This run uses the ASAP7 PDK with modified .lib files. The gates' delay, capacitance and power values were changed, so the results differ from those of the original ASAP7. The other PDK files (.lef, .gds, wire RC) are unchanged.

$ cat src/rtl/bit_scan_iterator.sv
// Purpose: iterate over the matching bits of an N-bit mask, one index per beat, LSB- or MSB-first.
// Latency: 1 cycle from mask load to first beat; 1 beat/cycle under continuous i_dst_ack.
// Backpressure: a beat holds while i_dst_ack is low; a new mask is taken only in IDLE or on the acked last beat.
// Optional: define BIT_SCAN_ITERATOR_EMPTY_BEAT_EN to emit a single o_empty beat for an all-zero mask.
module bit_scan_iterator #(
    parameter int N         = 10,
    parameter bit MSB_FIRST = 1'b0,
    parameter bit ONE       = 1'b1,
    localparam int IW       = $clog2(N)
) (
    input  logic          i_clk,
    input  logic          i_rst,
    input  logic          i_src_rdy,
    output logic          o_src_ack,
    input  logic [N-1:0]  i_mask,
    output logic          o_dst_rdy,
    input  logic          i_dst_ack,
    output logic [IW-1:0] o_idx,
    output logic [N-1:0]  o_onehot,
    output logic          o_last,
    output logic          o_empty
);

    typedef enum logic {
        IDLE = 1'b0,
        BUSY = 1'b1
    } state_t;

    state_t        state, state_n;
    logic [N-1:0]  mask_r, mask_n;
    logic [N-1:0]  hit;
    logic [IW-1:0] hit_idx;
    logic [N-1:0]  load_mask;
    logic          busy;
    logic          load;

    // Working mask is stored post-inversion so the scan always looks for ones.
    assign load_mask = ONE ? i_mask : ~i_mask;
    assign busy      = (state == BUSY);

    // Prefix-OR scan from the selected end: a bit wins if no earlier bit in scan order is set.
    always_comb begin
        logic seen;
        seen = 1'b0;
        hit  = '0;
        if (!MSB_FIRST) begin
            for (int i = 0; i < N; i++) begin
                hit[i] = mask_r[i] & ~seen;
                seen   = seen | mask_r[i];
            end
        end else begin
            for (int i = N - 1; i >= 0; i--) begin
                hit[i] = mask_r[i] & ~seen;
                seen   = seen | mask_r[i];
            end
        end
    end

    // Binary encode of the one-hot winner (zero when nothing is set).
    always_comb begin
        hit_idx = '0;
        for (int i = 0; i < N; i++) begin
            if (hit[i]) begin
                hit_idx = hit_idx | IW'(i);
            end
        end
    end

    // All beat outputs come from registers only; IDLE forces them to zero.
    assign o_dst_rdy = busy;
    assign o_onehot  = busy ? hit : '0;
    assign o_idx     = busy ? hit_idx : '0;
    assign o_last    = busy && ((mask_r & ~hit) == '0);
`ifdef BIT_SCAN_ITERATOR_EMPTY_BEAT_EN
    assign o_empty   = busy && (mask_r == '0);
`else
    assign o_empty   = 1'b0;
`endif

    // Accepting on the acked last beat lets the next mask follow without a bubble.
    assign o_src_ack = !busy || (i_dst_ack && o_last);
    assign load      = i_src_rdy && o_src_ack;

    // Next-state: retire the current bit on transfer; a load overrides the return to IDLE.
    always_comb begin
        state_n = state;
        mask_n  = mask_r;
        case (state)
            IDLE: begin
                state_n = IDLE;
            end
            BUSY: begin
                if (i_dst_ack) begin
                    if (o_last) begin
                        state_n = IDLE;
                    end else begin
                        mask_n = mask_r & ~hit;
                    end
                end
            end
            default: begin
                state_n = IDLE;
            end
        endcase
        if (load) begin
            mask_n = load_mask;
`ifdef BIT_SCAN_ITERATOR_EMPTY_BEAT_EN
            state_n = BUSY;
`else
            // An all-zero mask is consumed silently.
            state_n = (load_mask != '0) ? BUSY : IDLE;
`endif
        end
    end

    // State and working-mask registers with synchronous reset.
    always_ff @(posedge i_clk) begin
        if (i_rst) begin
            state  <= IDLE;
            mask_r <= '0;
        end else begin
            state  <= state_n;
            mask_r <= mask_n;
        end
    end

endmodule

$ cat config.mk
export PLATFORM = asap7
export DESIGN_NAME = bit_scan_iterator
export DESIGN_NICKNAME = d
export VERILOG_FILES = /design/src/rtl/bit_scan_iterator.sv
export SDC_FILE = /design/constraint.sdc
export NUM_CORES = 1
export LEC_CHECK = 0
export ABC_AREA = 0
export BUFFER_PORTS_ARGS = -buffer_cell BUFx3_ASAP7_75t_R
export CAP_MARGIN = 10
export CORE_MARGIN = 1
export CORE_UTILIZATION = 52
export CORNER = WC
export DETAILED_ROUTE_END_ITERATION = 16
export PLACE_DENSITY = 0.89
export RECOVER_POWER = 25
export SLEW_MARGIN = 30
export SYNTH_ARGS = -nofsm -noshare
export SYNTH_HDL_FRONTEND = slang
export SYNTH_SLANG_ARGS = --single-unit
export WC_NLDM_LIB_FILES = /design/modified/asap7sc7p5t_AO_RVT_SS_nldm_211120.lib /design/modified/asap7sc7p5t_INVBUF_RVT_SS_nldm_220122.lib /design/modified/asap7sc7p5t_OA_RVT_SS_nldm_211120.lib /design/modified/asap7sc7p5t_SIMPLE_RVT_SS_nldm_211120.lib /design/modified/asap7sc7p5t_SEQ_RVT_SS_nldm_220123.lib
$ cat constraint.sdc
# times in ps, capacitances in fF
create_clock -name i_clk -period 440 [get_ports i_clk]
set_input_delay 22 -clock i_clk [delete_from_list [all_inputs] [get_ports i_clk]]
set_output_delay 22 -clock i_clk [all_outputs]
set_load 1 [all_outputs]
$ cat asap7_excerpts/config.mk
# From asap7/config.mk (excerpt)
# The design's config.mk overrides what is set with ?=.
export DONT_USE_CELLS          = *x1p*_ASAP7* *xp*_ASAP7*
export DONT_USE_CELLS          += SDF* ICG*
export IO_PLACER_H             ?= M4
export IO_PLACER_V             ?= M5
export PLACE_DENSITY ?= 0.60
export MIN_ROUTING_LAYER       ?= M2
export MIN_CLK_ROUTING_LAYER   ?= M4
export MAX_ROUTING_LAYER       ?= M7
$ cat asap7_excerpts/tech.lef
# From asap7/lef/asap7_tech_1x_201209.lef (excerpt)
LAYER M1
  TYPE ROUTING ;
  DIRECTION VERTICAL ;
  PITCH 0.036 ;
  WIDTH 0.018 ;
END M1
LAYER M2
  TYPE ROUTING ;
  DIRECTION HORIZONTAL ;
  WIDTH 0.018 ;
  PITCH 0.045 0.036 ;
END M2
LAYER M3
  TYPE ROUTING ;
  DIRECTION VERTICAL ;
  PITCH 0.036 ;
  WIDTH 0.018 ;
END M3
LAYER M4
  TYPE ROUTING ;
  DIRECTION HORIZONTAL ;
  PITCH 0.048 ;
  WIDTH 0.024 ;
END M4
LAYER M5
  TYPE ROUTING ;
  DIRECTION VERTICAL ;
  PITCH 0.048 ;
  WIDTH 0.024 ;
END M5
LAYER M6
  TYPE ROUTING ;
  DIRECTION HORIZONTAL ;
  PITCH 0.064 ;
  WIDTH 0.032 ;
END M6
LAYER M7
  TYPE ROUTING ;
  DIRECTION VERTICAL ;
  PITCH 0.064 ;
  WIDTH 0.032 ;
  TYPE ROUTING ;
  DIRECTION VERTICAL ;
END M7
# From asap7/lef/asap7sc7p5t_28_R_1x_220121a.lef (excerpt)
SITE asap7sc7p5t
  CLASS CORE ;
  SIZE 0.054 BY 0.270 ;
END asap7sc7p5t
$ cat asap7_excerpts/setRC.tcl
# From asap7/setRC.tcl (excerpt)
# kohm/um and fF/um, for estimates until the routed wires are extracted.
set_layer_rc -layer M2 -resistance 4.62311E-02 -capacitance 1.84542E-01
set_layer_rc -layer M3 -resistance 3.63251E-02 -capacitance 1.53955E-01
set_layer_rc -layer M4 -resistance 2.03083E-02 -capacitance 1.89434E-01
set_layer_rc -layer M5 -resistance 1.93005E-02 -capacitance 1.71593E-01
set_layer_rc -layer M6 -resistance 1.18619E-02 -capacitance 1.76146E-01
set_layer_rc -layer M7 -resistance 1.25311E-02 -capacitance 1.47030E-01
set_wire_rc -signal -resistance 3.23151E-02 -capacitance 1.73323E-01
set_wire_rc -clock -resistance 5.13971E-02 -capacitance 1.44549E-01
$ cat asap7_excerpts/modified/cells.lib
/* modified .lib: these are not the original PDK's values */
/* Excerpt of the modified library that the flow read. It holds, for a selection of cell families,
   the type with the most total area after synthesis (run 1). Some cells of the worst setup path
   after synthesis (run 1) are included. Some of that path's arcs have their delay table, with only
   the index points near the path's slews and loads. Of an arc's conditions, only those that set its
   delay on the path are kept. Further tables are examples, with their first few index points only.
   All files have the units and conditions of the first. Other cells, attributes and tables are
   omitted. */
/* /design/modified/asap7sc7p5t_AO_RVT_SS_nldm_211120.lib (modified) */
library (asap7sc7p5t_AO_RVT_SS_nldm_211120) {
  delay_model : table_lookup;
  capacitive_load_unit (1,ff);
  leakage_power_unit : "1pW";
  time_unit : "1ps";
  voltage_unit : "1V";
  nom_voltage : 0.63;
  lu_table_template (delay_template_7x7_x1) {
    variable_1 : input_net_transition;
    variable_2 : total_output_net_capacitance;
  }
  cell (AO211x2_ASAP7_75t_R) {
    area : 0.23328;
    pin (Y) {
      direction : output;
      function : "(A1 * A2) + (B) + (C)";
      max_capacitance : 92.16;
      timing () {
        related_pin : "A2";
        timing_sense : positive_unate;
        timing_type : combinational;
        cell_fall (delay_template_7x7_x1) {
          index_1 ("10, 20");
          index_2 ("1.44, 2.88");
          values ( \
            "45.3905, 51.7953", \
            "48.0771, 54.4821" \
          );
        }
      }
    }
    pin (A1) {
      direction : input;
      capacitance : 0.792931;
    }
    pin (A2) {
      direction : input;
      capacitance : 0.746339;
    }
    pin (B) {
      direction : input;
      capacitance : 0.721922;
    }
    pin (C) {
      direction : input;
      capacitance : 0.759265;
    }
  }
  cell (AO21x1_ASAP7_75t_R) {
    area : 0.08748;
    leakage_power () {
      value : 718.006;
    }
    pin (Y) {
      direction : output;
      function : "(A1 * A2) + (B)";
      max_capacitance : 46.08;
    }
    pin (A1) {
      direction : input;
      capacitance : 0.483636;
    }
    pin (A2) {
      direction : input;
      capacitance : 0.496557;
    }
    pin (B) {
      direction : input;
      capacitance : 0.497393;
    }
  }
  cell (AO21x2_ASAP7_75t_R) {
    area : 0.10206;
    pin (Y) {
      direction : output;
      function : "(A1 * A2) + (B)";
      max_capacitance : 92.16;
      timing () {
        related_pin : "A1";
        timing_sense : positive_unate;
        timing_type : combinational;
        cell_fall (delay_template_7x7_x1) {
          index_1 ("20, 40");
          index_2 ("2.88, 5.76, 11.52");
          values ( \
            "56.0588, 66.5994, 84.9588", \
            "63.9455, 74.174, 92.8506" \
          );
        }
      }
    }
    pin (A1) {
      direction : input;
      capacitance : 0.484056;
    }
    pin (A2) {
      direction : input;
      capacitance : 0.497905;
    }
    pin (B) {
      direction : input;
      capacitance : 0.498471;
    }
  }
}
/* /design/modified/asap7sc7p5t_INVBUF_RVT_SS_nldm_220122.lib (modified) */
library (asap7sc7p5t_INVBUF_RVT_SS_nldm_211120) {
  lu_table_template (delay_template_7x7_x1) {
    variable_1 : input_net_transition;
    variable_2 : total_output_net_capacitance;
  }
  cell (BUFx2_ASAP7_75t_R) {
    area : 0.0729;
    leakage_power () {
      value : 754.36;
    }
    pin (Y) {
      direction : output;
      function : "A";
      max_capacitance : 92.16;
    }
    pin (A) {
      direction : input;
      capacitance : 0.46598;
    }
  }
  cell (BUFx6f_ASAP7_75t_R) {
    area : 0.1458;
    pin (Y) {
      direction : output;
      function : "A";
      max_capacitance : 184.32;
      timing () {
        related_pin : "A";
        timing_sense : positive_unate;
        timing_type : combinational;
        cell_fall (delay_template_7x7_x1) {
          index_1 ("20, 40, 80");
          index_2 ("2.88, 5.76");
          values ( \
            "27.3678, 30.5829", \
            "33.9044, 37.1414", \
            "43.5297, 47.0101" \
          );
        }
      }
    }
    pin (A) {
      direction : input;
      capacitance : 1.0297;
    }
  }
  cell (INVx1_ASAP7_75t_R) {
    area : 0.04374;
    leakage_power () {
      value : 339.436;
    }
    pin (Y) {
      direction : output;
      function : "!A";
      max_capacitance : 46.08;
      timing () {
        related_pin : "A";
        timing_sense : negative_unate;
        timing_type : combinational;
        cell_rise (delay_template_7x7_x1) {
          index_1 ("5, 10, 20");
          index_2 ("0.72, 1.44, 2.88");
          values ( \
            "9.04179, 13.3072, 21.7296", \
            "10.652, 14.9468, 23.3789", \
            "13.8411, 18.2262, 26.6772" \
          );
        }
      }
    }
    pin (A) {
      direction : input;
      capacitance : 0.572978;
    }
  }
}
/* /design/modified/asap7sc7p5t_OA_RVT_SS_nldm_211120.lib (modified) */
library (asap7sc7p5t_OA_RVT_SS_nldm_211120) {
  lu_table_template (delay_template_7x7_x1) {
    variable_1 : input_net_transition;
    variable_2 : total_output_net_capacitance;
  }
  power_lut_template (power_template_7x7_x1) {
    variable_1 : input_transition_time;
    variable_2 : total_output_net_capacitance;
  }
  cell (OA211x2_ASAP7_75t_R) {
    area : 0.11664;
    leakage_power () {
      value : 1930.46;
    }
    pin (Y) {
      direction : output;
      function : "(A1 * B * C) + (A2 * B * C)";
      max_capacitance : 92.16;
      timing () {
        related_pin : "C";
        timing_sense : positive_unate;
        timing_type : combinational;
        when : "(A1 * A2 * B)";
        cell_fall (delay_template_7x7_x1) {
          index_1 ("5, 10, 20, 40");
          index_2 ("1.44, 2.88, 5.76");
          values ( \
            "49.2238, 54.8436, 63.6176", \
            "50.6314, 56.2221, 64.992", \
            "53.6277, 59.2276, 67.9543", \
            "60.234, 65.8025, 74.5695" \
          );
        }
      }
      internal_power () {
        related_pin : "C";
        when : "(!A1 * A2 * B)";
        rise_power (power_template_7x7_x1) {
          index_1 ("5, 10, 20");
          index_2 ("1.44, 2.88");
          values ( \
            "0.145646, 0.149463", \
            "0.144961, 0.148789", \
            "0.143755, 0.147887" \
          );
        }
      }
    }
    pin (A1) {
      direction : input;
      capacitance : 0.429892;
    }
    pin (A2) {
      direction : input;
      capacitance : 0.457333;
    }
    pin (B) {
      direction : input;
      capacitance : 0.346695;
    }
    pin (C) {
      direction : input;
      capacitance : 0.356398;
    }
  }
}
/* /design/modified/asap7sc7p5t_SIMPLE_RVT_SS_nldm_211120.lib (modified) */
library (asap7sc7p5t_SIMPLE_RVT_SS_nldm_211120) {
  lu_table_template (delay_template_7x7_x1) {
    variable_1 : input_net_transition;
    variable_2 : total_output_net_capacitance;
  }
  power_lut_template (power_template_7x7_x1) {
    variable_1 : input_transition_time;
    variable_2 : total_output_net_capacitance;
  }
  cell (AND3x1_ASAP7_75t_R) {
    area : 0.08748;
    leakage_power () {
      value : 678.51;
    }
    pin (Y) {
      direction : output;
      function : "(A * B * C)";
      max_capacitance : 46.08;
      timing () {
        related_pin : "A";
        timing_sense : positive_unate;
        timing_type : combinational;
        cell_rise (delay_template_7x7_x1) {
          index_1 ("5, 10, 20");
          index_2 ("0.72, 1.44, 2.88");
          values ( \
            "23.625, 27.9227, 35.3786", \
            "24.5168, 28.7892, 36.2664", \
            "26.5609, 30.8459, 38.3178" \
          );
        }
      }
    }
    pin (A) {
      direction : input;
      capacitance : 0.565128;
    }
    pin (B) {
      direction : input;
      capacitance : 0.526467;
    }
    pin (C) {
      direction : input;
      capacitance : 0.525653;
    }
  }
  cell (MAJx2_ASAP7_75t_R) {
    area : 0.13122;
    leakage_power () {
      value : 1210.79;
    }
    pin (Y) {
      direction : output;
      function : "(A * B) + (A * C) + (B * C)";
      max_capacitance : 92.16;
      timing () {
        related_pin : "B";
        timing_sense : positive_unate;
        timing_type : combinational;
        when : "(A * !C)";
        cell_fall (delay_template_7x7_x1) {
          index_1 ("5, 10, 20");
          index_2 ("1.44, 2.88");
          values ( \
            "40.4073, 45.4186", \
            "41.4047, 46.4082", \
            "43.7168, 48.7364" \
          );
        }
      }
    }
    pin (A) {
      direction : input;
      capacitance : 0.433586;
    }
    pin (B) {
      direction : input;
      capacitance : 0.816059;
    }
    pin (C) {
      direction : input;
      capacitance : 0.688444;
    }
  }
  cell (NAND2x1_ASAP7_75t_R) {
    area : 0.08748;
    leakage_power () {
      value : 805.721;
    }
    pin (Y) {
      direction : output;
      function : "(!A) + (!B)";
      max_capacitance : 46.08;
      timing () {
        related_pin : "A";
        timing_sense : negative_unate;
        timing_type : combinational;
        cell_rise (delay_template_7x7_x1) {
          index_1 ("5, 10, 20");
          index_2 ("0.72, 1.44, 2.88");
          values ( \
            "13.2847, 17.497, 25.7443", \
            "14.7439, 18.9924, 27.2739", \
            "17.8835, 22.1063, 30.3881" \
          );
        }
      }
    }
    pin (A) {
      direction : input;
      capacitance : 0.813911;
    }
    pin (B) {
      direction : input;
      capacitance : 0.813511;
    }
  }
  cell (NOR2x1_ASAP7_75t_R) {
    area : 0.08748;
    leakage_power () {
      value : 906.195;
    }
    pin (Y) {
      direction : output;
      function : "(!A * !B)";
      max_capacitance : 46.08;
      timing () {
        related_pin : "A";
        timing_sense : negative_unate;
        timing_type : combinational;
        cell_rise (delay_template_7x7_x1) {
          index_1 ("5, 10, 20");
          index_2 ("0.72, 1.44, 2.88");
          values ( \
            "10.0402, 13.3883, 20.0113", \
            "11.2153, 14.5882, 21.2385", \
            "13.2496, 16.6477, 23.3384" \
          );
        }
      }
      internal_power () {
        related_pin : "B";
        rise_power (power_template_7x7_x1) {
          index_1 ("5, 10, 20");
          index_2 ("0.72, 1.44");
          values ( \
            "0.155785, 0.158052", \
            "0.151608, 0.154328", \
            "0.148238, 0.150451" \
          );
        }
      }
    }
    pin (A) {
      direction : input;
      capacitance : 0.902597;
    }
    pin (B) {
      direction : input;
      capacitance : 0.917428;
    }
  }
  cell (OR3x1_ASAP7_75t_R) {
    area : 0.08748;
    leakage_power () {
      value : 853.235;
    }
    pin (Y) {
      direction : output;
      function : "(A) + (B) + (C)";
      max_capacitance : 46.08;
      timing () {
        related_pin : "C";
        timing_sense : positive_unate;
        timing_type : combinational;
        cell_fall (delay_template_7x7_x1) {
          index_1 ("20, 40");
          index_2 ("0.72, 1.44");
          values ( \
            "31.94, 35.7495", \
            "34.4734, 38.2784" \
          );
        }
      }
    }
    pin (A) {
      direction : input;
      capacitance : 0.527212;
    }
    pin (B) {
      direction : input;
      capacitance : 0.490467;
    }
    pin (C) {
      direction : input;
      capacitance : 0.490967;
    }
  }
  cell (TIELOx1_ASAP7_75t_R) {
    area : 0.04374;
    leakage_power () {
      value : 0.858034;
    }
    pin (L) {
      direction : output;
      function : "0";
    }
  }
}
/* /design/modified/asap7sc7p5t_SEQ_RVT_SS_nldm_220123.lib (modified) */
library (asap7sc7p5t_SEQ_RVT_SS_nldm_220123) {
  lu_table_template (delay_template_7x7) {
    variable_1 : input_net_transition;
    variable_2 : total_output_net_capacitance;
  }
  power_lut_template (passive_power_template_7x1) {
    variable_1 : input_transition_time;
  }
  cell (DFFHQNx1_ASAP7_75t_R) {
    area : 0.2916;
    leakage_power () {
      value : 2455.63;
    }
    pin (QN) {
      direction : output;
      function : "IQN";
      max_capacitance : 46.08;
      timing () {
        related_pin : "CLK";
        timing_sense : non_unate;
        timing_type : rising_edge;
        cell_fall (delay_template_7x7) {
          index_1 ("5, 10");
          index_2 ("0.72, 1.44");
          values ( \
            "56.5335, 63.3462", \
            "58.0201, 64.8293" \
          );
        }
      }
    }
    pin (CLK) {
      direction : input;
      capacitance : 0.397508;
      internal_power () {
        when : "(!D * !QN)";
        fall_power (passive_power_template_7x1) {
          index_1 ("5, 10, 20");
          values ( \
            "0.333963, 0.332407, 0.329375" \
          );
        }
      }
    }
    pin (D) {
      direction : input;
      capacitance : 0.467006;
    }
    ff (IQN,IQNN) {
      clocked_on : "CLK";
      next_state : "!D";
    }
  }
}
Results with the modified .lib:
# After elaboration in Yosys (flattened, before gate mapping)
# Cells that the tools add are included.
[totals] regBits=11 wordCells=62 out_inout_bits=18 input_bits=14
[op_classes] mux=20 n_bitwise=29 reduce_logical=10 eq_ne=1
[ops] cell="$mux 10" count=5
[ops] cell="$mux 3" count=4
[ops] cell="$mux 4" count=3
[ops] cell="$and 10x10->10" count=1
[ops] cell="$logic_not 10->1" count=1
[ops] cell="$not 1->1" count=10
[ops] cell="$not 10->10" count=1
[ops] cell="$reduce_bool 10->1" count=1
[ops] cell="$and 1x1->1" count=9
[ops] cell="$or 1x1->1" count=8
[ops] cell="$mux 1" count=5
[ops] cell="$mux 2" count=2
[ops] cell="$reduce_bool 2->1" count=2
[ops] cell="$logic_and 1x1->1" count=3
[ops] cell="$reduce_and 3->1" count=1
[ops] cell="$ne 2x1->1 const B" count=1
[ops] cell="$pmux 1 s2" count=1
[ops] cell="$logic_not 1->1" count=1
[ops] cell="$logic_or 1x1->1" count=1

# Depth between registers and ports, before layout
# Gate-level depths: netlist (run 1).
[logic_depth] ltp_word=19 depth_mapped=8 depth_no_buf=6

# Worst setup path after synthesis (run 1)
# OpenSTA, ideal clock, no wires.
[synth_path] path_kind="register to register" startpoint="reg mask_r[1]" endpoint="reg mask_r[3]" setup_ps=6.6 required_ps=433.4 synth_period_minus_slack_ps=404.0 n_path_buf=2 slack_ps=36.0 t_arrival_ps=397.4 path_stages_with_launch=9 cell_sequence="DFFHQNx1 -> BUFx6f -> MAJx2 -> AO211x2 -> OA211x2 -> AO21x2 -> OR3x1 -> AO32x1 -> BUFx3"
[synth_via] elab_chain_len=19 word_cells_on_any_way=40 cone_classes="1 x eq/ne; 4 x mux; 27 x bitwise; 8 x reduce/logical"
[synth_lines] item="from (decl)" line="30" source="logic [N-1:0] mask_r, mask_n;"
[synth_lines] item="from (signal assigned)" line="123" source="mask_r <= mask_n;"
[synth_lines] item="$or 1x1->1 (8 in a row)" line="49" source="seen = seen | mask_r[i];"
[synth_lines] item="$not 1->1" line="48" source="hit[i] = mask_r[i] & ~seen;"
[synth_lines] item="$and 1x1->1" line="48"
[synth_lines] item="$not 10->10" line="73, 97"
[synth_lines] item="$and 10x10->10 *" line="73, 97"
[synth_lines] item="$logic_not 10->1" line="73" source="assign o_last = busy && ((mask_r & ~hit) == '0);"
[synth_lines] item="$logic_and 1x1->1" line="73"
[synth_lines] item="$logic_and 1x1->1" line="81" source="assign o_src_ack = !busy || (i_dst_ack && o_last);"
[synth_lines] item="$logic_or 1x1->1" line="81"
[synth_lines] item="$logic_and 1x1->1" line="82" source="assign load = i_src_rdy && o_src_ack;"
[synth_lines] item="$ne 2x1->1 (no line) or $reduce_bool 2->1 (tied branches)"
[synth_lines] item="$reduce_and 3->1 (no line)"
# Every way passes the cells marked *; elsewhere a longest branch is shown, timed or not. The select of a mux whose other input is x is not followed.
# A chain may end at the register's enable or synchronous reset.

# Final worst setup path (run 1)
[layout_path] startpoint="reg mask_r[3]" endpoint="out o_src_ack"
[layout_via] elab_chain_len=14 word_cells_on_any_way=25 cone_classes="21 x bitwise; 4 x reduce/logical"
[layout_lines] item="$or 1x1->1 (6 in a row)" line="49"
[layout_lines] item="$not 1->1" line="48"
[layout_lines] item="$and 1x1->1" line="48"
[layout_lines] item="$not 10->10" line="73"
[layout_lines] item="$and 10x10->10 *" line="73"
[layout_lines] item="$logic_not 10->1 *" line="73"
[layout_lines] item="$logic_and 1x1->1 *" line="73"
[layout_lines] item="$logic_and 1x1->1 *" line="81"
[layout_lines] item="$logic_or 1x1->1 *" line="81"
[layout_lines] item="to (decl)" line="14" source="output logic o_src_ack,"
# Every way passes the cells marked *; elsewhere a longest branch is shown, timed or not.

# Use of the excerpt's cells after synthesis (run 1)
[synth_cells_by_type] cell_type="DFFHQNx1" count=11 area_um2=3.208
[synth_cells_by_type] cell_type="OA211x2" count=12 area_um2=1.400
[synth_cells_by_type] cell_type="NOR2x1" count=13 area_um2=1.137
[synth_cells_by_type] cell_type="AO21x1" count=11 area_um2=0.962
[synth_cells_by_type] cell_type="INVx1" count=16 area_um2=0.700
[synth_cells_by_type] cell_type="OR3x1" count=8 area_um2=0.700
[synth_cells_by_type] cell_type="NAND2x1" count=6 area_um2=0.525
[synth_cells_by_type] cell_type="BUFx2" count=6 area_um2=0.437
[synth_cells_by_type] cell_type="AND3x1" count=4 area_um2=0.350
[synth_cells_by_type] cell_type="AO211x2" count=1 area_um2=0.233
[synth_cells_by_type] cell_type="BUFx6f" count=1 area_um2=0.146
[synth_cells_by_type] cell_type="MAJx2" count=1 area_um2=0.131
[synth_cells_by_type] cell_type="AO21x2" count=1 area_um2=0.102
[synth_cells_by_type] cell_type="TIELOx1" count=1 area_um2=0.044
[synth_cells_by_type] cell_type="types not in the excerpt (13)" count=30 area_um2=3.178
[synth_cells_by_type] cell_type="total" count=122 area_um2=13.253

# Cell delays on the worst setup path before layout (run 1)
# OpenSTA, ideal clock, no wires.
[synth_launch] path_kind="register to register" launch_clock_arrival_ps=0.0
[synth_path_arcs] cell_type="DFFHQNx1" pins="CLK->QN" edges="rise->fall" input_transition_ps=0.0 fanout=1 output_load_fF=1.03 cell_delay_ps=58.0
[synth_path_arcs] cell_type="BUFx6f" pins="A->Y" edges="fall->fall" input_transition_ps=28.4 fanout=9 output_load_fF=5.50 cell_delay_ps=33.1
[synth_path_arcs] cell_type="MAJx2" pins="B->Y" edges="fall->fall" input_transition_ps=16.0 fanout=1 output_load_fF=0.75 cell_delay_ps=40.4
[synth_path_arcs] cell_type="AO211x2" pins="A2->Y" edges="fall->fall" input_transition_ps=14.4 fanout=1 output_load_fF=0.35 cell_delay_ps=41.7
[synth_path_arcs] cell_type="OA211x2" pins="C->Y" edges="fall->fall" input_transition_ps=13.7 fanout=3 output_load_fF=1.77 cell_delay_ps=53.0
[synth_path_arcs] cell_type="AO21x2" pins="A1->Y" edges="fall->fall" input_transition_ps=23.3 fanout=9 output_load_fF=4.05 cell_delay_ps=61.6
[synth_path_arcs] cell_type="OR3x1" pins="C->Y" edges="fall->fall" input_transition_ps=37.0 fanout=1 output_load_fF=0.36 cell_delay_ps=32.2
[synth_path_arcs] cell_type="AO32x1" pins="A2->Y" edges="fall->fall" input_transition_ps=10.6 fanout=1 output_load_fF=0.54 cell_delay_ps=50.9
[synth_path_arcs] cell_type="BUFx3" pins="A->Y" edges="fall->fall" input_transition_ps=20.5 fanout=1 output_load_fF=0.46 cell_delay_ps=26.6
[synth_capture] t_arrival_ps=397.4 required_ps=433.4 slack_ps=36.0

Results with the modified .lib:
==> results.yml, run 1 <==
layout:
  post-route-cell-area_um2: 16.66
  layout-drive-gt1-share_pct: 43.05
  layout_common_cells: "BUFx3_ASAP7_75t_R (31), INVx1_ASAP7_75t_R (16), NOR2x1_ASAP7_75t_R (13)"
  antenna_cells: 0
  mostFrequentLayoutCell: "BUFx3_ASAP7_75t_R"
  flow.area_growth_from_synthesis_pct: 25.74
  total_nets_final: 166
worst_setup_path:
  cp-end-kind: "output port"
  crit_arrival_ps: 397
  worst-endpoint-required_ps: 418
  startpoint_type: "flip-flop"
  ff2ff_path_depth: 7
  critical_path_peak_fanout: 8
  worstSetupPathType: "reg2out"
placement:
  dpl.hpwl_um: 240.1
  gpl.final_weighted_congestion: 0.4684
  port-buffer-count: 30
  detailed_place.area_um2: 16.46
hold_path:
  min_path_cells: 2
  hold_path_class: "in2reg"
die:
  io_pins: 32
  die_height_um: 7.048
  core-area_um2: 24.41
  die_x_um: 7.048
  die_area_um2: 49.67
  standard_cell_rows: 18
  initial_core_util_pct: 54.30
timing:
  pins_over_their_slew_limit: 0
  setup_repair_after_global_routing_missed_its_margin: "no"
  finalCritPeriodShare_pct: 95.17
  relSlewSlack_pct: 74.41
  layout_min_cycle_time_ps: 418.7
  fin_worst_skew_ps: 3.342
  hold_viol_final: 0
  slew_at_the_pin_closest_to_its_max_slew_limit_ps: 81.90
  tns_ps: 0
  setup_violations: 0
  fmaxAchievable_ghz: 2.388
clocking:
  clk_pin_slew_worst_paths_ps: 28
  clock_path_buffers: 2
  numCtsBuffers: 3
  htree_levels: 1
  post_cts.resized_instances: 0
  worst_skew_pair_later_pin_latency_ps: 55
  cts_tree: "built"
  total_clock_sinks: 11
  post_cts_hold_buffer_count: 0
  post_cts.repair.setup_buffers: 0
  cts-root-buf: "BUFx2_ASAP7_75t_R"
grt:
  grt_pass1_wl_um: 483
  grt_pass1_vias: 1173
  pin_count_of_the_biggest_net_entering_global_routing: 13
  overflow: 0
  global_route.usage.total_pct: 7.500
yosys:
  ys_seq_area_share_pct: 24.20
  synth.ff_latch_count: 11
  netlist_area_um2: 13.25
  synth_unique_cells: 27
  syn_avg_cell_area_um2: 0.1086
  synth_warnings: 1
  syn_nets: 136
  synthCells: 122
detailed_routing:
  vias_per_cell: 6.492
  route.detailed.drc: 0
  routedLengthm2_um: 102
  detailroute.wirelength.m4_um: 35
  routed-via-count: 1214
  wl_per_cell_um: 1.594
  detailedRoute.firstPassIterationCount: 2
  top_signal_layer_used: "M5"
  first_iter_violations: 53
  postRouteWirelength_um: 298
  route.antenna.remaining_nets: 0
  m3RoutedLength_um: 140
power_and_ir_drop:
  switching_share_of_power_pct: 37.49
  power.leakage_nw: 129.5
  vdd_ir_drop_max_uv: 1438
  internal_power_w: 0.00003955
  powerDensity_nw_per_um2: 3809
  switching_power_w: 0.00002380
  clkPwrFrac_pct: 21.2
  sequentialPowerShare_pct: 33.9
  power.combinational.fraction_pct: 44.9
run_status:
  run_status: "complete, no violations"
run:
  max-cap-violations: 0
[metrics by stage]
step / total power, W / hold slack (ps) / util, % / std cells / setup slack (ps)
3_5_place_dp: 0.00005053 / 65.74 / 67.44 / 183 / 33.61
5_1_grt: 0.00006568 / 2.982 / 68.28 / 187 / 11.10
2_1_floorplan: 0.00004375 / 37.68 / - / 122 / 35.98
4_1_cts: 0.00006350 / 3.342 / 68.64 / 187 / 23.75
3_3_place_gp: 0.00005006 / 65.57 / 67.44 / 183 / 39.91
6_report: 0.00006348 / 3.891 / 68.28 / 187 / 21.27
[cell type report]
| cell class | instances | area [um2] |
|---|---|---|
| well taps | 36 | 1.050 |
| tie cells | 1 | 0.04374 |
| fillers | 151 | 7.742 |
| inverters | 16 | 0.6998 |
| repair buffers | 37 | 3.149 |
| flip-flops and latches | 11 | 3.208 |
| clock buffers | 4 | 0.2916 |
| multi-input cells | 82 | 8.223 |
[cell usage after synthesis]
cell type,number,area share [%]
AND2x2_ASAP7_75t_R,3,2.0
AND3x1_ASAP7_75t_R,4,2.6
AND4x1_ASAP7_75t_R,2,1.5
AND4x2_ASAP7_75t_R,1,0.88
AND5x1_ASAP7_75t_R,2,1.8
AO211x2_ASAP7_75t_R,1,1.8
AO21x1_ASAP7_75t_R,11,7.3
AO21x2_ASAP7_75t_R,1,0.77
AO32x1_ASAP7_75t_R,2,1.8
AOI21x1_ASAP7_75t_R,3,2.6
AOI22x1_ASAP7_75t_R,1,1.1
BUFx2_ASAP7_75t_R,6,3.3
BUFx3_ASAP7_75t_R,3,2.0
BUFx4f_ASAP7_75t_R,2,1.8
BUFx6f_ASAP7_75t_R,1,1.1
DFFHQNx1_ASAP7_75t_R,11,24
INVx1_ASAP7_75t_R,16,5.3
MAJx2_ASAP7_75t_R,1,0.99
NAND2x1_ASAP7_75t_R,6,4.0
NOR2x1_ASAP7_75t_R,13,8.6
OA211x2_ASAP7_75t_R,12,11
OA21x2_ASAP7_75t_R,4,3.1
OAI21x1_ASAP7_75t_R,2,1.8
OR2x2_ASAP7_75t_R,1,0.66
OR3x1_ASAP7_75t_R,8,5.3
OR4x1_ASAP7_75t_R,4,3.1
TIELOx1_ASAP7_75t_R,1,0.33
[sequential cells by signal (all words and copies together) (netlist names)]
| name | count |
|---|---|
| mask_r | 10 |
| o_dst_rdy | 1 |
[cells by family (layout without fill, tap and decap cells)]
group	Yosys count	in the layout	share of synthesized area, %
and+or+nand+nor	44	44	30.36
buffers and inverters	28	57	13.42
AOI/OAI and AO/OA	37	37	30.69
other	1	1	0.3300
DFF	11	11	24.20
adders and majority gates	1	1	0.9901
[worst max-delay path, stage by stage, from the launching register on]
cell and delay [ps]:
DFFHQNx1_ASAP7_75t_R 97, AND4x2_ASAP7_75t_R 58, AO211x2_ASAP7_75t_R 46, OA211x2_ASAP7_75t_R 40, AND2x2_ASAP7_75t_R 26, AO21x1_ASAP7_75t_R 42, BUFx3_ASAP7_75t_R 31
[power by group through the flow]
stage	logic (W)	registers, W	clock network [W]
final	0.0000285	0.0000215	0.0000135
after CTS	0.0000286	0.0000214	0.0000134
after detailed placement	0.0000285	0.0000220	0
after floorplan	0.0000223	0.0000214	0
after global routing	0.0000298	0.0000216	0.0000142
after global placement	0.0000281	0.0000220	0
[metal layers]
layer | up-vias | global-route usage (%)
M5 | 0 | 4.522
M1 | 481 | -
M3 | 99 | 14.48
M2 | 612 | 15.83
M6 | 0 | 0
M7 | - | 0
M4 | 22 | 2.003
[worst paths after layout]
path,from,to,slack [ps]
max,mask_r[3],o_src_ack,21
min reg2reg,mask_r[0],mask_r[0],124
max reg2reg,mask_r[3],mask_r[7],26
min,i_rst,o_dst_rdy,4
Power figures use the tool's default switching activity.
==> run 2: changes to the inputs <==
CORE_UTILIZATION = 51   (was 52)
PLACE_DENSITY = 0.88   (was 0.89)
Results with the modified .lib:
==> results.yml, run 2 (synthesis results as in run 1) <==
run:
  max-cap-violations: 0
detailed_routing:
  routed-via-count: 1224
  first_iter_violations: 54
  route.detailed.drc: 0
  vias_per_cell: 6.581
  wl_per_cell_um: 1.548
  detailedRoute.firstPassIterationCount: 2
  route.antenna.remaining_nets: 0
  postRouteWirelength_um: 288
layout:
  flow.area_growth_from_synthesis_pct: 25.08
  layout-drive-gt1-share_pct: 42.67
  mostFrequentLayoutCell: "BUFx3_ASAP7_75t_R"
  largest-register: "mask_r"
  post-route-cell-area_um2: 16.58
  antenna_cells: 0
  total_nets_final: 165
  layout_common_cells: "BUFx3_ASAP7_75t_R (30), INVx1_ASAP7_75t_R (16), NOR2x1_ASAP7_75t_R (13)"
  largest_register_ff_count: 10
clocking:
  total_clock_sinks: 11
  cts-root-buf: "BUFx2_ASAP7_75t_R"
  htree_levels: 1
  clk_pin_slew_worst_paths_ps: 28
  worst_skew_pair_later_pin_latency_ps: 54
  numCtsBuffers: 3
  clock_path_buffers: 2
  cts_tree: "built"
  post_cts.resized_instances: 0
  post_cts_hold_buffer_count: 0
  post_cts.repair.setup_buffers: 0
timing:
  finalCritPeriodShare_pct: 94.89
  setup_repair_after_global_routing_missed_its_margin: "no"
  relSlewSlack_pct: 76.20
  fmaxAchievable_ghz: 2.395
  hold_viol_final: 0
  layout_min_cycle_time_ps: 417.5
  pins_over_their_slew_limit: 0
  setup_violations: 0
  slew_at_the_pin_closest_to_its_max_slew_limit_ps: 76.16
  fin_worst_skew_ps: 3.392
  tns_ps: 0
grt:
  pin_count_of_the_biggest_net_entering_global_routing: 13
  grt_pass1_wl_um: 485
  overflow: 0
  global_route.usage.total_pct: 7.418
  grt_pass1_vias: 1140
placement:
  detailed_place.area_um2: 16.37
  gpl.final_weighted_congestion: 0.5046
  port-buffer-count: 30
  dpl.hpwl_um: 234.9
power_and_ir_drop:
  switching_share_of_power_pct: 37.29
  internal_power_w: 0.00003940
  switching_power_w: 0.00002350
  power.leakage_nw: 128.7
  vdd_ir_drop_max_uv: 1241
  total_power_w: 0.00006302
  sequentialPowerShare_pct: 34.7
  clkPwrFrac_pct: 20.9
  powerDensity_nw_per_um2: 3802
  power.combinational.fraction_pct: 44.4
die:
  io_pins: 32
  die_x_um: 7.097
  die_area_um2: 50.37
  standard_cell_rows: 18
  core-area_um2: 24.41
  die_height_um: 7.097
  initial_core_util_pct: 54.30
hold_path:
  hold_path_class: "in2reg"
worst_setup_path:
  critical_path_peak_fanout: 7
  worst-endpoint-required_ps: 418
  worstSetupPathType: "reg2out"
  reg2reg_slack_ps: 36
  crit_arrival_ps: 396
  startpoint_type: "flip-flop"
  cp-end-kind: "output port"
run_status:
  run_status: "complete, no violations"
[run 2: cell count changes in the layout (fill, tap and decap cells not counted), sizes merged]
cell,delta
BUF,-1
[run 2: path summary, 6_finish.rpt]
| check | depth (start not counted) | start | end |
|---|---|---|---|
| min reg2reg | 2 | mask_r[0] | mask_r[0] |
| max reg2reg | 7 | mask_r[0] | mask_r[5] |
| max | 6 | mask_r[0] | o_src_ack |
| min | 2 | i_rst | o_dst_rdy |
[run 2: stage by stage]
step                std cells  hold WS, ps  setup WS [ps]  utilization [%]
global route              186        2.082          10.63            67.92
floorplan                 122        37.68          35.98                -
finish                    186        4.261          22.49            67.92
global placement          182        65.11          47.73            67.08
CTS                       186        2.696          21.08            68.28
detailed placement        182        65.29          42.27            67.08
[run 2: cell type report]
cell class	instances	area (um2)
clock buffer	4	0.2916
fill	138	7.829
inverter	16	0.6998
multi-input combinational	82	8.223
sequential	11	3.208
tap	36	1.050
tie	1	0.04374
timing repair buffer	36	3.062
[run 2: worst max-delay path, cell delays in order (launching register included)]
cell	delay, ps
DFFHQNx1_ASAP7_75t_R	89
MAJx2_ASAP7_75t_R	49
AO211x2_ASAP7_75t_R	43
OA211x2_ASAP7_75t_R	54
AND2x2_ASAP7_75t_R	28
AO21x1_ASAP7_75t_R	45
BUFx3_ASAP7_75t_R	32
[run 2: routing by layer]
layer	track usage (%)	share of wire [%]	routed length, um
M7	0	0	0
M3	14.63	46	133
M6	0	0	0
M5	4.352	7.3	21
M4	1.836	13	38
M2	15.49	33	95
[run 2: power groups by stage]
stage                     clock [W]  sequential [W]  combinational [W]
after floorplan                   0       0.0000214          0.0000223
after detailed placement          0       0.0000224          0.0000280
final                     0.0000132       0.0000219          0.0000280
after CTS                 0.0000134       0.0000218          0.0000282
after global routing      0.0000143       0.0000220          0.0000294
after global placement            0       0.0000223          0.0000276
==> run 3: changes to the inputs <==
PLACE_DENSITY = 0.79   (was 0.88)
Results with the modified .lib:
==> results.yml, run 3 (synthesis results as in run 1) <==
run_status:
  run_status: "complete, no violations"
layout:
  finalNonFillerCells: 186
  largest-register: "mask_r"
  mostFrequentLayoutCell: "BUFx3_ASAP7_75t_R"
  nFillCells: 147
  multiInputGateArea_um2: 8.223
  layout.core_utilization_pct: 67.98
  flow.area_growth_from_synthesis_pct: 25.19
  total_nets_final: 165
  largest_register_ff_count: 10
  register_area_um2: 3.208
  antenna_cells: 0
  layout-drive-gt1-share_pct: 42.67
  layout_common_cells: "BUFx3_ASAP7_75t_R (31), INVx1_ASAP7_75t_R (16), NOR2x1_ASAP7_75t_R (13)"
detailed_routing:
  detailedRoute.firstPassIterationCount: 4
  detailroute.wirelength.m4_um: 38
  routed-via-count: 1216
  first_iter_violations: 54
  route.antenna.remaining_nets: 0
  m3RoutedLength_um: 131
  route.detailed.drc: 0
  postRouteWirelength_um: 292
  wl_per_cell_um: 1.570
  vias_per_cell: 6.538
  routedLengthm2_um: 106
grt:
  grt_pass1_wl_um: 494
  overflow: 0
  global_route.usage.total_pct: 7.560
  grt_pass1_vias: 1106
  pin_count_of_the_biggest_net_entering_global_routing: 13
clocking:
  clock_path_buffers: 2
  cts_tree: "built"
  total_clock_sinks: 11
  cts-root-buf: "BUFx2_ASAP7_75t_R"
  post_cts_hold_buffer_count: 0
  clk_pin_slew_worst_paths_ps: 28
  post_cts.resized_instances: 0
  htree_levels: 1
  post_cts.repair.setup_buffers: 0
  worst_skew_pair_later_pin_latency_ps: 55
  numCtsBuffers: 3
worst_setup_path:
  crit_arrival_ps: 400
  timing.critical_path.cells: "AND4x2 -> AO211x2 -> OA211x2 -> AND2x2 -> AO21x1 -> BUFx3"
  cp_num_buf_inv: 1
  worstSetupPathType: "reg2out"
  startpoint_type: "flip-flop"
  cp_top_family: "compound AO/OA/AOI/OAI gates"
  max_stage_delay_ps: 96
  cp-end-kind: "output port"
  worst-endpoint-required_ps: 418
  critical_path_peak_fanout: 8
  cp_slowest_cell: "DFFHQNx1_ASAP7_75t_R"
timing:
  pins_over_their_slew_limit: 0
  fmaxAchievable_ghz: 2.371
  relSlewSlack_pct: 71.59
  fin_worst_skew_ps: 3.426
  finalCritPeriodShare_pct: 95.84
  slew_at_the_pin_closest_to_its_max_slew_limit_ps: 90.91
  minimum_setup_slack_in_the_final_design_ps: 18.31
  layout_min_cycle_time_ps: 421.7
  tns_ps: 0
  setup_repair_after_global_routing_missed_its_margin: "no"
  hold_viol_final: 0
  setup_violations: 0
power_and_ir_drop:
  switching_power_w: 0.00002350
  internal_power_w: 0.00003941
  powerDensity_nw_per_um2: 3799
  power.combinational.fraction_pct: 44.3
  sequentialPowerShare_pct: 34.5
  switching_share_of_power_pct: 37.28
  clkPwrFrac_pct: 21.2
  power.leakage_nw: 129.2
  vdd_ir_drop_max_uv: 1272
die:
  initial_core_util_pct: 54.30
  core-area_um2: 24.41
  standard_cell_rows: 18
  die_area_um2: 50.37
  die_height_um: 7.097
  io_pins: 32
  die_x_um: 7.097
placement:
  dpl.cell_count: 182
  gpl.final_weighted_congestion: 0.4897
  port-buffer-count: 30
  place_ws_ps: 24.64
  dpl.hpwl_um: 236.4
hold_path:
  hold_path_class: "in2reg"
run:
  max-cap-violations: 0
## run 3: cell count changes in the layout (fill, tap and decap cells not counted)
cell,change
BUFx2_ASAP7_75t_R,-1
BUFx3_ASAP7_75t_R,+1
## run 3: layout make-up
class	instances	area share, %
Clock buffer	4	1.757
Multi-Input combinational cell	82	49.56
Inverter	16	4.218
Tie cell	1	0.2636
Sequential cell	11	19.33
Timing Repair Buffer	36	18.54
Tap cell	36	6.327
## run 3: path summary, 6_finish.rpt
| kind | start | endpoint | slack (ps) | cells past startpoint |
|---|---|---|---|---|
| worst max register to register | mask_r[3] | mask_r[1] | 21 | 7 |
| worst min-delay path | i_mask[3] | mask_r[3] | 4 | 2 |
| worst min register to register | mask_r[0] | mask_r[0] | 124 | 2 |
| worst max-delay path | mask_r[3] | o_src_ack | 18 | 6 |
## run 3: routing by layer
layer / track usage (%) / share of wire (%) / vias up
M6: 0 / 0 / 0
M1: - / - / 479
M3: 13.55 / 45 / 91
M5: 3.840 / 5.5 / 0
M7: 0 / 0 / -
M2: 17.55 / 36 / 628
M4: 2.254 / 13 / 18
## run 3: power by group through the flow
stage	registers [W]	clock network, W	logic, W
after detailed placement	0.0000223	0	0.0000280
after global placement	0.0000222	0	0.0000277
after CTS	0.0000217	0.0000136	0.0000282
final	0.0000217	0.0000134	0.0000279
after floorplan	0.0000214	0	0.0000223
after global routing	0.0000220	0.0000142	0.0000295
## run 3: metrics by stage
step	hold WS [ps]	total power, W	area, um2
5_1_grt	0.9849	0.00006564	16.59
2_1_floorplan	37.68	0.00004375	13.25
3_3_place_gp	64.76	0.00004991	16.37
3_5_place_dp	65.93	0.00005030	16.37
4_1_cts	2.407	0.00006343	16.66
6_report	3.716	0.00006303	16.59
